$ cat config.mk
export PLATFORM = ihp-sg13g2
export DESIGN_NAME = spi_msg_forwarder_flat
export DESIGN_NICKNAME = d
export VERILOG_FILES = /design/src/rtl/spi_msg_forwarder_if.sv /design/src/rtl/spi_msg_forwarder.sv /design/src/flat_wrapper.sv
export SDC_FILE = /design/constraint.sdc
export NUM_CORES = 1
export LEC_CHECK = 0
export BUFFER_PORTS_ARGS = -buffer_cell sg13g2_buf_2
export CAP_MARGIN = 20
export CORE_MARGIN = 20
export CORE_UTILIZATION = 50
export CTS_CLUSTER_DIAMETER = 150
export DETAILED_ROUTE_END_ITERATION = 6
export PLACE_DENSITY = 0.75
export SYNTH_ARGS = -nofsm -noshare
export SYNTH_HDL_FRONTEND = slang
export SYNTH_SLANG_ARGS = --single-unit
$ cat constraint.sdc
create_clock -name SYS_CLK -period 3.3 [get_ports SYS_CLK]
set_input_delay 0.66 -clock SYS_CLK [delete_from_list [all_inputs] [get_ports SYS_CLK]]
set_output_delay 0.66 -clock SYS_CLK [all_outputs]
set_load 0.05 [all_outputs]
$ cat src/rtl/spi_msg_forwarder_if.sv
// -----------------------------------------------------------------------------
// spi_msg_forwarder_if
// Bundles the handshake signals between the message forwarder, the receive
// side of the source spi_process (length/data FIFOs) and the transmit
// serializer of the sink spi_process.
//   GOT_FULL_MSG : source holds at least one complete message
//   RD_REQ_LEN   : pop of the source length FIFO
//   MSG_LEN      : popped length (valid the cycle after RD_REQ_LEN)
//   RD_REQ       : pop of the source data FIFO
//   FIFO_Q       : popped payload word (valid the cycle after RD_REQ)
//   DATA / ENA   : word presented to the sink and its accept strobe
//   BUSY         : sink serializer busy (may be asynchronous)
//   ACTIVE       : forwarder is not idle
//   DROP         : oversize message drained and discarded
//   MSG_CNT      : forwarded message count
// Modports: master = forwarder side, slave = source/sink environment side.
// -----------------------------------------------------------------------------
interface spi_msg_forwarder_if;
  logic        GOT_FULL_MSG;
  logic        RD_REQ_LEN;
  logic [7:0]  MSG_LEN;
  logic        RD_REQ;
  logic [15:0] FIFO_Q;
  logic [15:0] DATA;
  logic        ENA;
  logic        BUSY;
  logic        ACTIVE;
  logic        DROP;
  logic [15:0] MSG_CNT;

  modport master (
    input  GOT_FULL_MSG, MSG_LEN, FIFO_Q, BUSY,
    output RD_REQ_LEN, RD_REQ, DATA, ENA, ACTIVE, DROP, MSG_CNT
  );

  modport slave (
    output GOT_FULL_MSG, MSG_LEN, FIFO_Q, BUSY,
    input  RD_REQ_LEN, RD_REQ, DATA, ENA, ACTIVE, DROP, MSG_CNT
  );
endinterface

$ cat src/rtl/spi_msg_forwarder.sv
// -----------------------------------------------------------------------------
// spi_msg_forwarder
// Forwards complete messages from the receive FIFOs of one SPI link to the
// transmit serializer of another. Waits for GOT_FULL_MSG, pops the length,
// then moves each payload word with the DATA/ENA/BUSY handshake. Messages
// longer than MAX_LEN are popped and discarded (DROP pulse).
// Ports:
//   SYS_CLK : system clock, rising edge
//   RST     : asynchronous active-low reset
//   bus     : spi_msg_forwarder_if.master (FIFO pops, sink handshake, status)
// Parameters:
//   MAX_LEN    : largest forwarded payload in 16-bit words (1..255)
//   BUSY_GUARD : cycles after each ENA during which BUSY is ignored (1..7)
// Build option:
//   SPI_FWD_HEADER_EN : when defined, every forwarded message is preceded by
//                       a header word {8'hA5, length} with its own ENA.
// All outputs are registered.
// -----------------------------------------------------------------------------
module spi_msg_forwarder #(
  parameter int unsigned MAX_LEN    = 64,
  parameter int unsigned BUSY_GUARD = 2
) (
  input  logic                SYS_CLK,
  input  logic                RST,
  spi_msg_forwarder_if.master bus
);

  localparam logic [7:0] MAX_LEN_C = 8'(MAX_LEN);
  localparam logic [2:0] GUARD_C   = 3'(BUSY_GUARD);

  // IDLE issues the length pop; the registered RD_REQ_LEN is high during
  // S_LEN_REQ and MSG_LEN becomes valid one cycle later, in S_LEN_WAIT.
  typedef enum logic [3:0] {
    S_IDLE      = 4'd0,
    S_LEN_REQ   = 4'd1,
    S_LEN_WAIT  = 4'd2,
    S_CHECK     = 4'd3,
    S_READ      = 4'd4,
    S_DATA_WAIT = 4'd5,
    S_SEND      = 4'd6,
    S_DRAIN     = 4'd7,
    S_DONE      = 4'd8
`ifdef SPI_FWD_HEADER_EN
    , S_HDR     = 4'd9
`endif
  } state_e;

  state_e      state_q, state_d;
  logic [7:0]  len_q, len_d;
  logic [7:0]  rem_q, rem_d;
  logic [2:0]  guard_q, guard_d;
  logic        busy_meta_q, busy_sync_q;
  logic        rd_req_len_q, rd_req_len_d;
  logic        rd_req_q, rd_req_d;
  logic        ena_q, ena_d;
  logic        active_q, active_d;
  logic        drop_q, drop_d;
  logic [15:0] data_q, data_d;
  logic [15:0] msg_cnt_q, msg_cnt_d;
  logic        ready_s;
  logic        at_sink_s;

  // ENA is registered, so the decision is taken one cycle ahead: the guard
  // must have reached 0 by the cycle in which ENA is actually high.
  assign ready_s = !busy_sync_q && (guard_q <= 3'd1);

`ifdef SPI_FWD_HEADER_EN
  assign at_sink_s = (state_d == S_SEND) || (state_d == S_HDR);
`else
  assign at_sink_s = (state_d == S_SEND);
`endif

  // State register, datapath registers, output registers and BUSY synchronizer
  always_ff @(posedge SYS_CLK or negedge RST) begin
    if (!RST) begin
      state_q      <= S_IDLE;
      len_q        <= 8'd0;
      rem_q        <= 8'd0;
      guard_q      <= 3'd0;
      busy_meta_q  <= 1'b0;
      busy_sync_q  <= 1'b0;
      rd_req_len_q <= 1'b0;
      rd_req_q     <= 1'b0;
      ena_q        <= 1'b0;
      active_q     <= 1'b0;
      drop_q       <= 1'b0;
      data_q       <= 16'd0;
      msg_cnt_q    <= 16'd0;
    end else begin
      state_q      <= state_d;
      len_q        <= len_d;
      rem_q        <= rem_d;
      guard_q      <= guard_d;
      busy_meta_q  <= bus.BUSY;
      busy_sync_q  <= busy_meta_q;
      rd_req_len_q <= rd_req_len_d;
      rd_req_q     <= rd_req_d;
      ena_q        <= ena_d;
      active_q     <= active_d;
      drop_q       <= drop_d;
      data_q       <= data_d;
      msg_cnt_q    <= msg_cnt_d;
    end
  end

  // Next-state logic
  always_comb begin
    state_d = state_q;
    case (state_q)
      S_IDLE: begin
        if (bus.GOT_FULL_MSG) begin
          state_d = S_LEN_REQ;
        end else begin
          state_d = S_IDLE;
        end
      end
      S_LEN_REQ:  state_d = S_LEN_WAIT;
      S_LEN_WAIT: state_d = S_CHECK;
      S_CHECK: begin
        if (len_q == 8'd0) begin
          state_d = S_IDLE;
        end else if (len_q > MAX_LEN_C) begin
          state_d = S_DRAIN;
        end else begin
`ifdef SPI_FWD_HEADER_EN
          state_d = S_HDR;
`else
          state_d = S_READ;
`endif
        end
      end
`ifdef SPI_FWD_HEADER_EN
      S_HDR: begin
        if (ena_q) begin
          state_d = S_READ;
        end else begin
          state_d = S_HDR;
        end
      end
`endif
      S_READ:      state_d = S_DATA_WAIT;
      S_DATA_WAIT: state_d = S_SEND;
      // ena_q high means the word was handed over in this cycle
      S_SEND: begin
        if (!ena_q) begin
          state_d = S_SEND;
        end else if (rem_q == 8'd0) begin
          state_d = S_DONE;
        end else begin
          state_d = S_READ;
        end
      end
      S_DRAIN: begin
        if (rem_q == 8'd0) begin
          state_d = S_IDLE;
        end else begin
          state_d = S_DRAIN;
        end
      end
      S_DONE:  state_d = S_IDLE;
      default: state_d = S_IDLE;
    endcase
  end

  // Output and datapath next values
  always_comb begin
    rd_req_len_d = (state_d == S_LEN_REQ);
    rd_req_d     = (state_d == S_READ) || (state_d == S_DRAIN);
    active_d     = (state_d != S_IDLE);
    ena_d        = at_sink_s && ready_s && !ena_q;
    msg_cnt_d    = (state_q == S_DONE) ? (msg_cnt_q + 16'd1) : msg_cnt_q;

    if (state_q == S_LEN_WAIT) begin
      len_d = bus.MSG_LEN;
    end else begin
      len_d = len_q;
    end

    // rem counts words still to be popped
    case (state_q)
      S_LEN_WAIT: rem_d = bus.MSG_LEN;
      S_CHECK:    rem_d = (state_d == S_DRAIN) ? (len_q - 8'd1) : rem_q;
      S_READ:     rem_d = rem_q - 8'd1;
      S_DRAIN:    rem_d = (rem_q != 8'd0) ? (rem_q - 8'd1) : rem_q;
      default:    rem_d = rem_q;
    endcase

    drop_d = (state_d == S_DRAIN) && (rem_d == 8'd0);

    if (state_q == S_DATA_WAIT) begin
      data_d = bus.FIFO_Q;
`ifdef SPI_FWD_HEADER_EN
    end else if ((state_q == S_CHECK) && (state_d == S_HDR)) begin
      data_d = {8'hA5, len_q};
`endif
    end else begin
      data_d = data_q;
    end

    if (ena_d) begin
      guard_d = GUARD_C;
    end else if (guard_q != 3'd0) begin
      guard_d = guard_q - 3'd1;
    end else begin
      guard_d = 3'd0;
    end
  end

  assign bus.RD_REQ_LEN = rd_req_len_q;
  assign bus.RD_REQ     = rd_req_q;
  assign bus.DATA       = data_q;
  assign bus.ENA        = ena_q;
  assign bus.ACTIVE     = active_q;
  assign bus.DROP       = drop_q;
  assign bus.MSG_CNT    = msg_cnt_q;

endmodule

$ cat src/flat_wrapper.sv
// flat-port wrapper written by rule: the top's interface ports become plain ports
module spi_msg_forwarder_flat 
#(
  parameter int unsigned MAX_LEN    = 64,
  parameter int unsigned BUSY_GUARD = 2
)
  (SYS_CLK, RST, bus_GOT_FULL_MSG, bus_MSG_LEN, bus_FIFO_Q, bus_BUSY, bus_RD_REQ_LEN, bus_RD_REQ, bus_DATA, bus_ENA, bus_ACTIVE, bus_DROP, bus_MSG_CNT);
  spi_msg_forwarder_if bus_i ();
  input  logic SYS_CLK;
  input  logic RST;
  input wire logic [$bits(bus_i.GOT_FULL_MSG)-1:0] bus_GOT_FULL_MSG;
  input wire logic [$bits(bus_i.MSG_LEN)-1:0] bus_MSG_LEN;
  input wire logic [$bits(bus_i.FIFO_Q)-1:0] bus_FIFO_Q;
  input wire logic [$bits(bus_i.BUSY)-1:0] bus_BUSY;
  output wire logic [$bits(bus_i.RD_REQ_LEN)-1:0] bus_RD_REQ_LEN;
  output wire logic [$bits(bus_i.RD_REQ)-1:0] bus_RD_REQ;
  output wire logic [$bits(bus_i.DATA)-1:0] bus_DATA;
  output wire logic [$bits(bus_i.ENA)-1:0] bus_ENA;
  output wire logic [$bits(bus_i.ACTIVE)-1:0] bus_ACTIVE;
  output wire logic [$bits(bus_i.DROP)-1:0] bus_DROP;
  output wire logic [$bits(bus_i.MSG_CNT)-1:0] bus_MSG_CNT;
  assign bus_i.GOT_FULL_MSG = bus_GOT_FULL_MSG;
  assign bus_i.MSG_LEN = bus_MSG_LEN;
  assign bus_i.FIFO_Q = bus_FIFO_Q;
  assign bus_i.BUSY = bus_BUSY;
  assign bus_RD_REQ_LEN = bus_i.RD_REQ_LEN;
  assign bus_RD_REQ = bus_i.RD_REQ;
  assign bus_DATA = bus_i.DATA;
  assign bus_ENA = bus_i.ENA;
  assign bus_ACTIVE = bus_i.ACTIVE;
  assign bus_DROP = bus_i.DROP;
  assign bus_MSG_CNT = bus_i.MSG_CNT;
  spi_msg_forwarder #(.MAX_LEN(MAX_LEN), .BUSY_GUARD(BUSY_GUARD)) u_core (.SYS_CLK(SYS_CLK), .RST(RST), .bus(bus_i));
endmodule
==> flow_summary.toml, run 1 <==
[routing]
num_vias = 2309
first_pass_iters = 4
viasPerCell = 6.22
drt_wl_total_um = 9590
wl_per_cell_um = 25.8
drc = 0
drtAntennaViolNets = 0
first_iter_violations = 204

[synth]
synth_comb_area_leader = "simple AND/OR/NAND/NOR gates"
yosysMostFrequentCell = "dfrbpq_1"
synth_cells = 277
synth_compound_area_frac = 0.0905
syn_avg_cell_area_um2 = 19.5
synthDominantCellAreaShare = 0.563
ys_seq_area_frac = 0.563
synth_xor_xnor_area_share = 0.0592
muxShareOfSynthArea = 0.0751
synthSimpleGateAreaFrac = 0.179
ys_top_cells_by_area = "dfrbpq_1, mux2_1, xnor2_1"
netlist_top_cells_count = "dfrbpq_1, nor2_1, nand2_1"
yosysTopAreaCell = "dfrbpq_1"
synth.distinct_cells = 34
syn_area_um2 = 5390
synth.net_count = 305
synth_ff_type = "dfrbpq_1"
yosys_warnings = 1
synth-seq-cells = 62

[floorplanning]
core_um2 = 10100
start_util = 0.531
tapCellCount = 0
die_area_um2 = 20700
num_rows = 26
die_h_um = 144
die_x_um = 144
io_pins = 65

[clock_network]
cts_root_buffer = "buf_4"
clock_latency_ns = 0.33
cts_setup_buffers = 0
ctsHoldBuffers = 0
clock_sinks = 62
clk_pin_slew_ns = 0.03
cts_tree = "built"
cts_htree_levels = 4
cts_resized = 0
cts_buffer_depth = 2
cts_buffers = 17

[global_route]
grt_max_degree = 17
grt.overflow.total = 0
track_usage = 0.0657
grt_pass1_vias = 2360
grt_pass1_wl_um = 14900
antenna_found_initial = 0

[timing]
tns_ns = 0
rsz0062_at_grt = "no"
finalSetupViolations = 0
worstMarginPinSlew_ns = 0.404
finalCriticalPeriod_ns = 1.90
drv_fanout = 1
final_max_slew_viol_count = 0
max_freq_ghz = 0.526
timing.final.crit_share = 0.576
max_slew_margin = 0.839
skew_ns = 0.00366
hold_violations = 0

[pwr]
p_int_mw = 2.14
seq_power_share = 0.480
swShare = 0.308
clockPowerShare = 0.184
comb_power_share = 0.336
vdd_drop_max_v = 0.00347
power_mw = 3.09
net-switching-power_mw = 0.951
power.leakage_nw = 277
pwr_density_cell_nw_per_um2 = 483

[worst_setup_path]
critical_path.startpoint = "u_core.len_q[0]$_DFFE_PN0P_"
path_cells = "or4_1 -> o21ai_1 -> a21o_2 -> a22oi_1 -> buf_1 -> a221oi_1 -> nand4_1 -> nor4_2"
max_stage_delay_ns = 0.30
reg2reg_depth = 8
regToRegSetupSlack_ns = 1.40
crit_buf_inv = 1
crit_path_top_delay_cell = "or4_1"
crit_cells = 8
start_kind = "register"
end_kind = "register"
crit_end = "u_core.bus.DROP$_DFF_PN0_"
critPathKind = "reg -> reg"
path_delay_family = "compound AO/OA/AOI/OAI gates"
arrival_ns = 2.08
worstPathRequired_ns = 3.48
cp_max_fo = 8
r2r-start = "u_core.len_q[0]$_DFFE_PN0P_"
r2r-end = "u_core.bus.DROP$_DFF_PN0_"

[status]
status = "finished with violations"
violations = "fanout limit"

[layout]
area_growth_pct = 18.7
drive_gt1_frac = 0.240
fin_cells = 371
n_antenna_cell = 0
nets = 399
nFillCells = 497

[worst_hold_path]
holdPathStages = 0
worstHoldPathType = "reg -> reg"

[run]
max-cap-violations = 0

[placement]
dpl.hpwl_um = 7470
port_buffers = 64
globalplace.congestion = 0.465
placed_cells = 352
layout by cell type (no fill, tap or decap), types with 7 or more instances in the layout:
cell type / synthesis / layout
nand2_1: 20 / 20
nand4_1: 7 / 7
buf_8: 2 / 16
nor2_1: 24 / 24
inv_1: 12 / 14
buf_1: 3 / 19
dfrbpq_1: 62 / 62
a21oi_1: 9 / 9
nor2b_1: 7 / 7
o21ai_1: 19 / 19
buf_2: 0 / 64
nand2b_1: 9 / 9
xnor2_1: 15 / 15
mux2_1: 19 / 19
xor2_1: 7 / 7
final cells by class:
class                           count  area, µm²  area share
Clock buffer                       17        392      0.0612
Timing Repair Buffer               83        719       0.112
Multi-Input combinational cell    195       2180       0.340
Clock inverter                      2       10.9     0.00170
Sequential cell                    62       3040       0.475
Inverter                           12       65.3      0.0102
power by group through the flow:
| stage | sequential, mW | clock [mW] | combinational, mW |
|---|---|---|---|
| floorplan | 1.64 | 0 | 0.634 |
| global route | 1.50 | 0.611 | 1.13 |
| finish | 1.48 | 0.569 | 1.04 |
| detailed placement | 1.49 | 0 | 1.03 |
| CTS | 1.48 | 0.582 | 1.04 |
| global placement | 1.48 | 0 | 1.03 |
logic make-up (layout without fill, tap and decap cells):
group | Yosys count | after routing
AND/OR/NAND/NOR | 105 | 105
multiplexers | 22 | 22
XOR/XNOR | 22 | 22
buffers and inverters | 20 | 114
AO/OA/AOI/OAI | 46 | 46
flip-flops | 62 | 62
state kept, by name, summed over array words and instances, names as in the netlist:
register	cells
u_core.bus.DATA	16
u_core.bus.MSG_CNT	16
u_core.len_q	8
u_core.rem_q	8
u_core.state_q	4
u_core.guard_q	3
u_core.bus.ACTIVE	1
u_core.bus.DROP	1
u_core.bus.ENA	1
u_core.bus.RD_REQ	1
u_core.bus.RD_REQ_LEN	1
u_core.busy_meta_q	1
u_core.busy_sync_q	1
through the flow:
step	hold WS [ns]	setup slack [ns]	utilization	cell area [µm²]
after floorplan	0.184	1.79	-	5390
after CTS	0.198	1.39	0.631	6400
final	0.196	1.40	0.631	6400
after detailed placement	0.189	1.44	0.591	6000
after global routing	0.199	1.23	0.631	6400
after global placement	0.187	1.55	0.591	6000
metal layers:
metal / wire, µm / track usage / vias to the layer above
Metal5: 0 / 0 / -
Metal4: 306 / 0 / 0
Metal3: 4390 / 0.105 / 48
Metal2: 4890 / 0.164 / 1051
Metal1: - / - / 1210
worst min-delay path by stage:
stage | from | to | slack, ns
3_3_place_gp | u_core.busy_meta_q$_DFF_PN0_ | u_core.busy_sync_q$_DFF_PN0_ | 0.19
5_1_grt | u_core.busy_meta_q$_DFF_PN0_ | u_core.busy_sync_q$_DFF_PN0_ | 0.20
2_1_floorplan | u_core.busy_meta_q$_DFF_PN0_ | u_core.busy_sync_q$_DFF_PN0_ | 0.18
3_5_place_dp | u_core.busy_meta_q$_DFF_PN0_ | u_core.busy_sync_q$_DFF_PN0_ | 0.19
4_1_cts | u_core.busy_meta_q$_DFF_PN0_ | u_core.busy_sync_q$_DFF_PN0_ | 0.20
6_report | u_core.busy_meta_q$_DFF_PN0_ | u_core.busy_sync_q$_DFF_PN0_ | 0.20
Note: power is estimated with default switching activity, not from simulation.
==> run 2, diff against run 1 <==
- ABC_AREA: unset -> 1
- CORE_UTILIZATION: 50 -> 49
- PLACE_DENSITY: 0.75 -> 0.77
- clock period: 3.3 -> 1.7 ns (I/O delays scaled with it)
==> run 2 against run 1 <==
  * The flow still finishes with violations (fanout limit)
  * Design area grew 5.8%
  * Register-to-register slack lost 1.4 ns
  * Highest routed layer unchanged
  * Power grew 110%
  * Combinational power grew 140%
  * Critical path depth grew 5
  * Largest cell class unchanged
  * First-iteration DRC count shrank 29%
  * Global-route usage grew 0.31 points
  * Non-clock buffer count grew 41
  * Via count grew 6.0%
  * Worst setup slack lost 1.4 ns
  * Utilization grew 3.3 points
==> flow_summary.toml, run 2 <==
[clock_network]
cts_tree = "built"
cts_buffers = 17
clock_sinks = 62
cts_buffer_depth = 2
clock_latency_ns = 0.33
cts_htree_levels = 4
cts_root_buffer = "buf_4"
clk_pin_slew_ns = 0.03

[timing]
worstMarginPinSlew_ns = 0.247
finalSetupViolations = 0
final_max_slew_viol_count = 0
max_freq_ghz = 0.591
tns_ns = 0
max_slew_margin = 0.901
drv_fanout = 1
skew_ns = 0.00385
rsz0062_at_grt = "yes"
hold_violations = 0
timing.final.crit_share = 0.995
finalCriticalPeriod_ns = 1.69

[synth]
synthDominantCellAreaShare = 0.573
synth.net_count = 318
synth_cells = 290
ys_top_cells_by_area = "dfrbpq_1, mux2_1, xnor2_1"
synth_compound_area_frac = 0.0581
netlist_top_cells_count = "dfrbpq_1, inv_1, nand2_1"
synth_xor_xnor_area_share = 0.0602
synth-seq-cells = 62
synth.distinct_cells = 28
yosysTopAreaCell = "dfrbpq_1"
yosysMostFrequentCell = "dfrbpq_1"
synth_ff_type = "dfrbpq_1"
ys_seq_area_frac = 0.573
muxShareOfSynthArea = 0.0616
yosys_warnings = 1
syn_area_um2 = 5310
synth_comb_area_leader = "simple AND/OR/NAND/NOR gates"
synthSimpleGateAreaFrac = 0.207
syn_avg_cell_area_um2 = 18.3

[worst_hold_path]
holdPathStages = 1
worstHoldPathType = "in -> reg"
hold_end = "u_core.busy_meta_q$_DFF_PN0_"
hold_start = "bus_BUSY"

[worst_setup_path]
arrival_ns = 1.90
critPathKind = "reg -> reg"
path_cells = "nor2_2 -> nand4_1 -> nor3_2 -> nand3_1 -> nand2_1 -> nand3_1 -> nand3_1 -> nand2_1 -> nand3_1 -> nand2_2 -> nor2_2 -> nand3_1 -> nor2b_1"
start_kind = "register"
crit_path_top_delay_cell = "dfrbpq_2"
worstPathRequired_ns = 1.91
cpMostUsedCell = "nand3_1"
r2r-end = "u_core.bus.DROP$_DFF_PN0_"
r2r-start = "u_core.rem_q[1]$_DFF_PN0_"
end_kind = "register"
max_stage_delay_ns = 0.19
path_delay_family = "simple AND/OR/NAND/NOR gates"
crit_buf_inv = 0
reg2reg_depth = 13
cp_max_fo = 7
regToRegSetupSlack_ns = 0.009

[placement]
port_buffers = 64
placed_area_um2 = 6040
globalplace.congestion = 0.540
dpl.hpwl_um = 7670

[routing]
num_vias = 2447
wl_per_cell_um = 24.8
viasPerCell = 5.70
drc = 0
first_iter_violations = 145
drt_wl_total_um = 10600
drtAntennaViolNets = 0
first_pass_iters = 4

[layout]
nets = 457
area_growth_pct = 27.6
n_antenna_cell = 0
final_area_um2 = 6770
drive_gt1_frac = 0.317
layout_commonest_cell = "buf_2"
nFillCells = 504
final_cell_mix = "buf_2, dfrbpq_1, buf_1"

[pwr]
swShare = 0.317
pwr_density_cell_nw_per_um2 = 949
power.leakage_nw = 257
p_int_mw = 4.39
comb_power_share = 0.383
seq_power_share = 0.444
clockPowerShare = 0.172
vdd_drop_max_v = 0.00699
net-switching-power_mw = 2.04

[global_route]
antenna_found_initial = 0
grt_max_degree = 17
grt_pass1_vias = 2460
grt_pass1_wl_um = 15900
track_usage = 0.0688
grt.overflow.total = 0

[floorplanning]
die_x_um = 144
core_um2 = 10200
tapCellCount = 0
io_pins = 65
die_h_um = 144
num_rows = 26
die_area_um2 = 20800
start_util = 0.521

[run]
max-cap-violations = 0

[status]
violations = "fanout limit"
status = "finished with violations"
==> run 2: cell families after synthesis <==
kind of cell              count (synthesis)
DFF                                      62
xor gates and xnor gates                 22
AOI/OAI and AO/OA                        31
and+or+nand+nor                         122
muxes                                    18
buffers and inverters                    35
==> run 2: metrics by stage <==
stage / setup WS (ns) / hold WS [ns] / power, mW / instances / utilization
after global routing: -0.131 / 0.0692 / 6.74 / 429 / 0.664
final: 0.00878 / 0.0991 / 6.43 / 429 / 0.664
after floorplan: 0.00718 / 0.184 / 4.42 / 290 / -
after detailed placement: -0.00912 / 0.185 / 5.00 / 377 / 0.593
after CTS: 0.00891 / 0.0876 / 6.14 / 398 / 0.634
after global placement: 0.0688 / 0.184 / 4.94 / 377 / 0.593
==> run 2: metal layers <==
metal	vias to the layer above	global-route usage	wire length, µm
Metal1	1281	-	-
Metal2	1099	0.180	5860
Metal3	67	0.104	4390
Metal4	0	0	378
Metal5	-	0	0
==> run 2: power groups by stage <==
stage | logic [mW] | registers [mW] | clock network, mW
floorplan | 1.22 | 3.20 | 0
CTS | 2.16 | 2.85 | 1.13
finish | 2.46 | 2.86 | 1.11
global route | 2.66 | 2.89 | 1.19
global placement | 2.10 | 2.84 | 0
detailed placement | 2.14 | 2.86 | 0
==> run 2: timing repair <==
action | CTS | global route
hold endpoints to repair | 0 | 0
setup buffers | 2 | 31
pin swaps | 0 | 25
endpoints found under the setup margin | 3 | 7
gates resized for setup | 0 | 27
hold buffers | 0 | 0
==> run 2: final cells by class <==
cell class | instances | area (µm²) | area share
clock inverters | 2 | 10.9 | 0.00161
repair buffers | 124 | 1030 | 0.151
flip-flops and latches | 62 | 3050 | 0.450
inverters | 31 | 178 | 0.0263
clock buffers | 17 | 392 | 0.0579
multi-input cells | 193 | 2110 | 0.312
==> run 2: how the worst max path moves through the flow <==
stage / start / end / slack (ns) / cells past startpoint
after floorplan: u_core.bus.MSG_CNT[0]$_DFFE_PN0P_ / u_core.bus.MSG_CNT[15]$_DFFE_PN0P_ / 0.007 / 14
after global placement: u_core.len_q[0]$_DFFE_PN0P_ / u_core.bus.DROP$_DFF_PN0_ / 0.07 / 14
after detailed placement: u_core.state_q[1]$_DFF_PN0_ / u_core.bus.MSG_CNT[15]$_DFFE_PN0P_ / -0.009 / 15
after CTS: u_core.rem_q[1]$_DFF_PN0_ / u_core.bus.DROP$_DFF_PN0_ / 0.009 / 14
after global routing: u_core.rem_q[1]$_DFF_PN0_ / u_core.bus.DROP$_DFF_PN0_ / -0.13 / 13
final: u_core.rem_q[1]$_DFF_PN0_ / u_core.bus.DROP$_DFF_PN0_ / 0.009 / 13
==> run 3, diff against run 2 <==
- PLACE_DENSITY: 0.77 -> unset
- PLACE_DENSITY_LB_ADDON: unset -> 0.05
==> run 3 against run 2 <==
  * Clock-buffer cell count unchanged
  * Largest cell class unchanged
  * The flow finishes with violations (fanout limit, setup timing)
  * Flip-flop and latch count unchanged
  * Global-route usage decreased by 0.36 points
  * Combinational power about the same
  * Highest routed layer unchanged
  * First-iteration DRC count decreased by 23%
  * Power decreased by 0.97%
  * Final cell count decreased by 0.23%
  * Clock skew decreased by 0.00080 ns
==> flow_summary.toml, run 3 (same netlist as run 2, synthesis figures left out) <==
[worst_setup_path]
regToRegSetupSlack_ns = -0.04
worstPathRequired_ns = 1.90
reg2reg_depth = 13
r2r-start = "u_core.len_q[1]$_DFFE_PN0P_"
critical_path.startpoint = "u_core.len_q[1]$_DFFE_PN0P_"
r2r-end = "u_core.bus.DROP$_DFF_PN0_"
path_delay_family = "simple AND/OR/NAND/NOR gates"
crit_end = "u_core.bus.DROP$_DFF_PN0_"
start_kind = "register"
max_stage_delay_ns = 0.19
arrival_ns = 1.94
crit_cells = 13
crit_buf_inv = 0
critPathKind = "reg -> reg"
cp_max_fo = 6
crit_path_top_delay_cell = "dfrbpq_2"
path_cells = "nor2_2 -> nand3_1 -> nor3_2 -> nand3_1 -> a21oi_2 -> nand3_1 -> nand2_2 -> nor2b_2 -> nor2_1 -> nor3_1 -> nor2b_1 -> nor2b_1 -> nor2b_1"
end_kind = "register"

[pwr]
power.leakage_nw = 255
net-switching-power_mw = 2.00
vdd_drop_max_v = 0.0157
p_int_mw = 4.36
pwr_density_cell_nw_per_um2 = 942
seq_power_share = 0.444
comb_power_share = 0.383
swShare = 0.315
clockPowerShare = 0.173

[global_route]
grt_pass1_vias = 2467
antenna_found_initial = 0
grt_max_degree = 17
track_usage = 0.0652
grt.overflow.total = 0
grt_pass1_wl_um = 15300

[routing]
wl_per_cell_um = 22.6
num_vias = 2310
drt_wl_total_um = 9650
first_iter_violations = 112
drtAntennaViolNets = 0
viasPerCell = 5.40
first_pass_iters = 4
drc = 0

[timing]
rsz0062_at_grt = "yes"
max_freq_ghz = 0.576
final_max_slew_viol_count = 0
finalSetupViolations = 1
worstMarginPinSlew_ns = 0.243
max_slew_margin = 0.903
hold_violations = 0
skew_ns = 0.00305
drv_fanout = 1
finalCriticalPeriod_ns = 1.74
timing.final.crit_share = 1.02
layout_setup_ws_ns = -0.0364
tns_ns = -0.0364

[floorplanning]
core_um2 = 10200
die_area_um2 = 20800
tapCellCount = 0
die_x_um = 144
num_rows = 26
start_util = 0.521
die_h_um = 144
io_pins = 65

[layout]
final_cell_mix = "buf_2, dfrbpq_1, buf_1"
n_antenna_cell = 0
drive_gt1_frac = 0.301
fin_cells = 428
layout_commonest_cell = "buf_2"
area_growth_pct = 27.3
nets = 456

[status]
violations = "fanout limit, setup timing"
status = "finished with violations"

[run]
max-cap-violations = 0

[clock_network]
cts_buffers = 17
cts_buffer_depth = 2
clock_latency_ns = 0.33
ctsHoldBuffers = 0
cts_htree_levels = 4
clk_pin_slew_ns = 0.03
cts_tree = "built"
clock_sinks = 62
cts_root_buffer = "buf_4"

[placement]
dpl.hpwl_um = 7620
globalplace.congestion = 0.541
port_buffers = 64
placed_cells = 387

[worst_hold_path]
worstHoldPathType = "in -> reg"
-- run 3: changes by cell type in the layout (fill, tap and decap cells not counted), moves of 2 or more --
| cell | before | now |
|---|---|---|
| buf_2 | 69 | 67 |
| dfrbpq_1 | 56 | 59 |
| dfrbpq_2 | 6 | 3 |
| inv_1 | 28 | 30 |
| inv_2 | 5 | 3 |
-- run 3: power by group through the flow --
stage	combinational [mW]	sequential (mW)	clock, mW
final	2.44	2.83	1.10
after global routing	2.66	2.86	1.18
after global placement	2.19	2.83	0
after CTS	2.22	2.82	1.12
after detailed placement	2.21	2.84	0
after floorplan	1.22	3.20	0
-- run 3: layer usage --
| metal | vias up | track usage | wire length [µm] |
|---|---|---|---|
| Metal5 | - | 0 | 0 |
| Metal4 | 0 | 0 | 62 |
| Metal3 | 23 | 0.104 | 4190 |
| Metal2 | 1009 | 0.164 | 5400 |
| Metal1 | 1278 | - | - |
-- run 3: through the flow --
| stage | hold slack (ns) | instance area (µm²) | power, mW | util | setup WS (ns) |
|---|---|---|---|---|---|
| 6_report | 0.101 | 6750 | 6.36 | 0.663 | -0.0364 |
| 5_1_grt | 0.0742 | 6750 | 6.70 | 0.663 | -0.176 |
| 4_1_cts | 0.0880 | 6520 | 6.17 | 0.639 | 0.00282 |
| 3_5_place_dp | 0.184 | 6110 | 5.05 | 0.600 | 0.0100 |
| 3_3_place_gp | 0.184 | 6110 | 5.02 | 0.600 | 0.0523 |
| 2_1_floorplan | 0.184 | 5310 | 4.42 | - | 0.00718 |
-- run 3: worst min path at each step --
| stage | startpoint | slack, ns | cells past startpoint | to |
|---|---|---|---|---|
| 6_report | bus_BUSY | 0.10 | 1 | u_core.busy_meta_q$_DFF_PN0_ |
| 2_1_floorplan | u_core.busy_meta_q$_DFF_PN0_ | 0.18 | 0 | u_core.busy_sync_q$_DFF_PN0_ |
| 4_1_cts | bus_BUSY | 0.09 | 1 | u_core.busy_meta_q$_DFF_PN0_ |
| 5_1_grt | bus_BUSY | 0.07 | 1 | u_core.busy_meta_q$_DFF_PN0_ |
| 3_3_place_gp | u_core.busy_meta_q$_DFF_PN0_ | 0.18 | 0 | u_core.busy_sync_q$_DFF_PN0_ |
| 3_5_place_dp | u_core.busy_meta_q$_DFF_PN0_ | 0.18 | 0 | u_core.busy_sync_q$_DFF_PN0_ |
-- run 3: cell type report --
class                           instances  area, µm²
Inverter                               31        174
Clock buffer                           17        392
Sequential cell                        62       3040
Timing Repair Buffer                  123       1010
Fill cell                             527       3440
Multi-Input combinational cell        193       2120
Clock inverter                          2       10.9
-- run 3: worst register-to-register path: stages (launching register included) --
cell	delay [ns]
dfrbpq_2	0.19
nor2_2	0.08
nand3_1	0.15
nor3_2	0.19
nand3_1	0.14
a21oi_2	0.10
nand3_1	0.17
nand2_2	0.09
nor2b_2	0.08
nor2_1	0.07
nor3_1	0.05
nor2b_1	0.09
nor2b_1	0.13
nor2b_1	0.10
-- run 3: timing repair --
item,CTS,global route
endpoints found under the setup margin,0,9
setup buffers,0,22
hold endpoints to repair,0,0
resized for setup,0,22
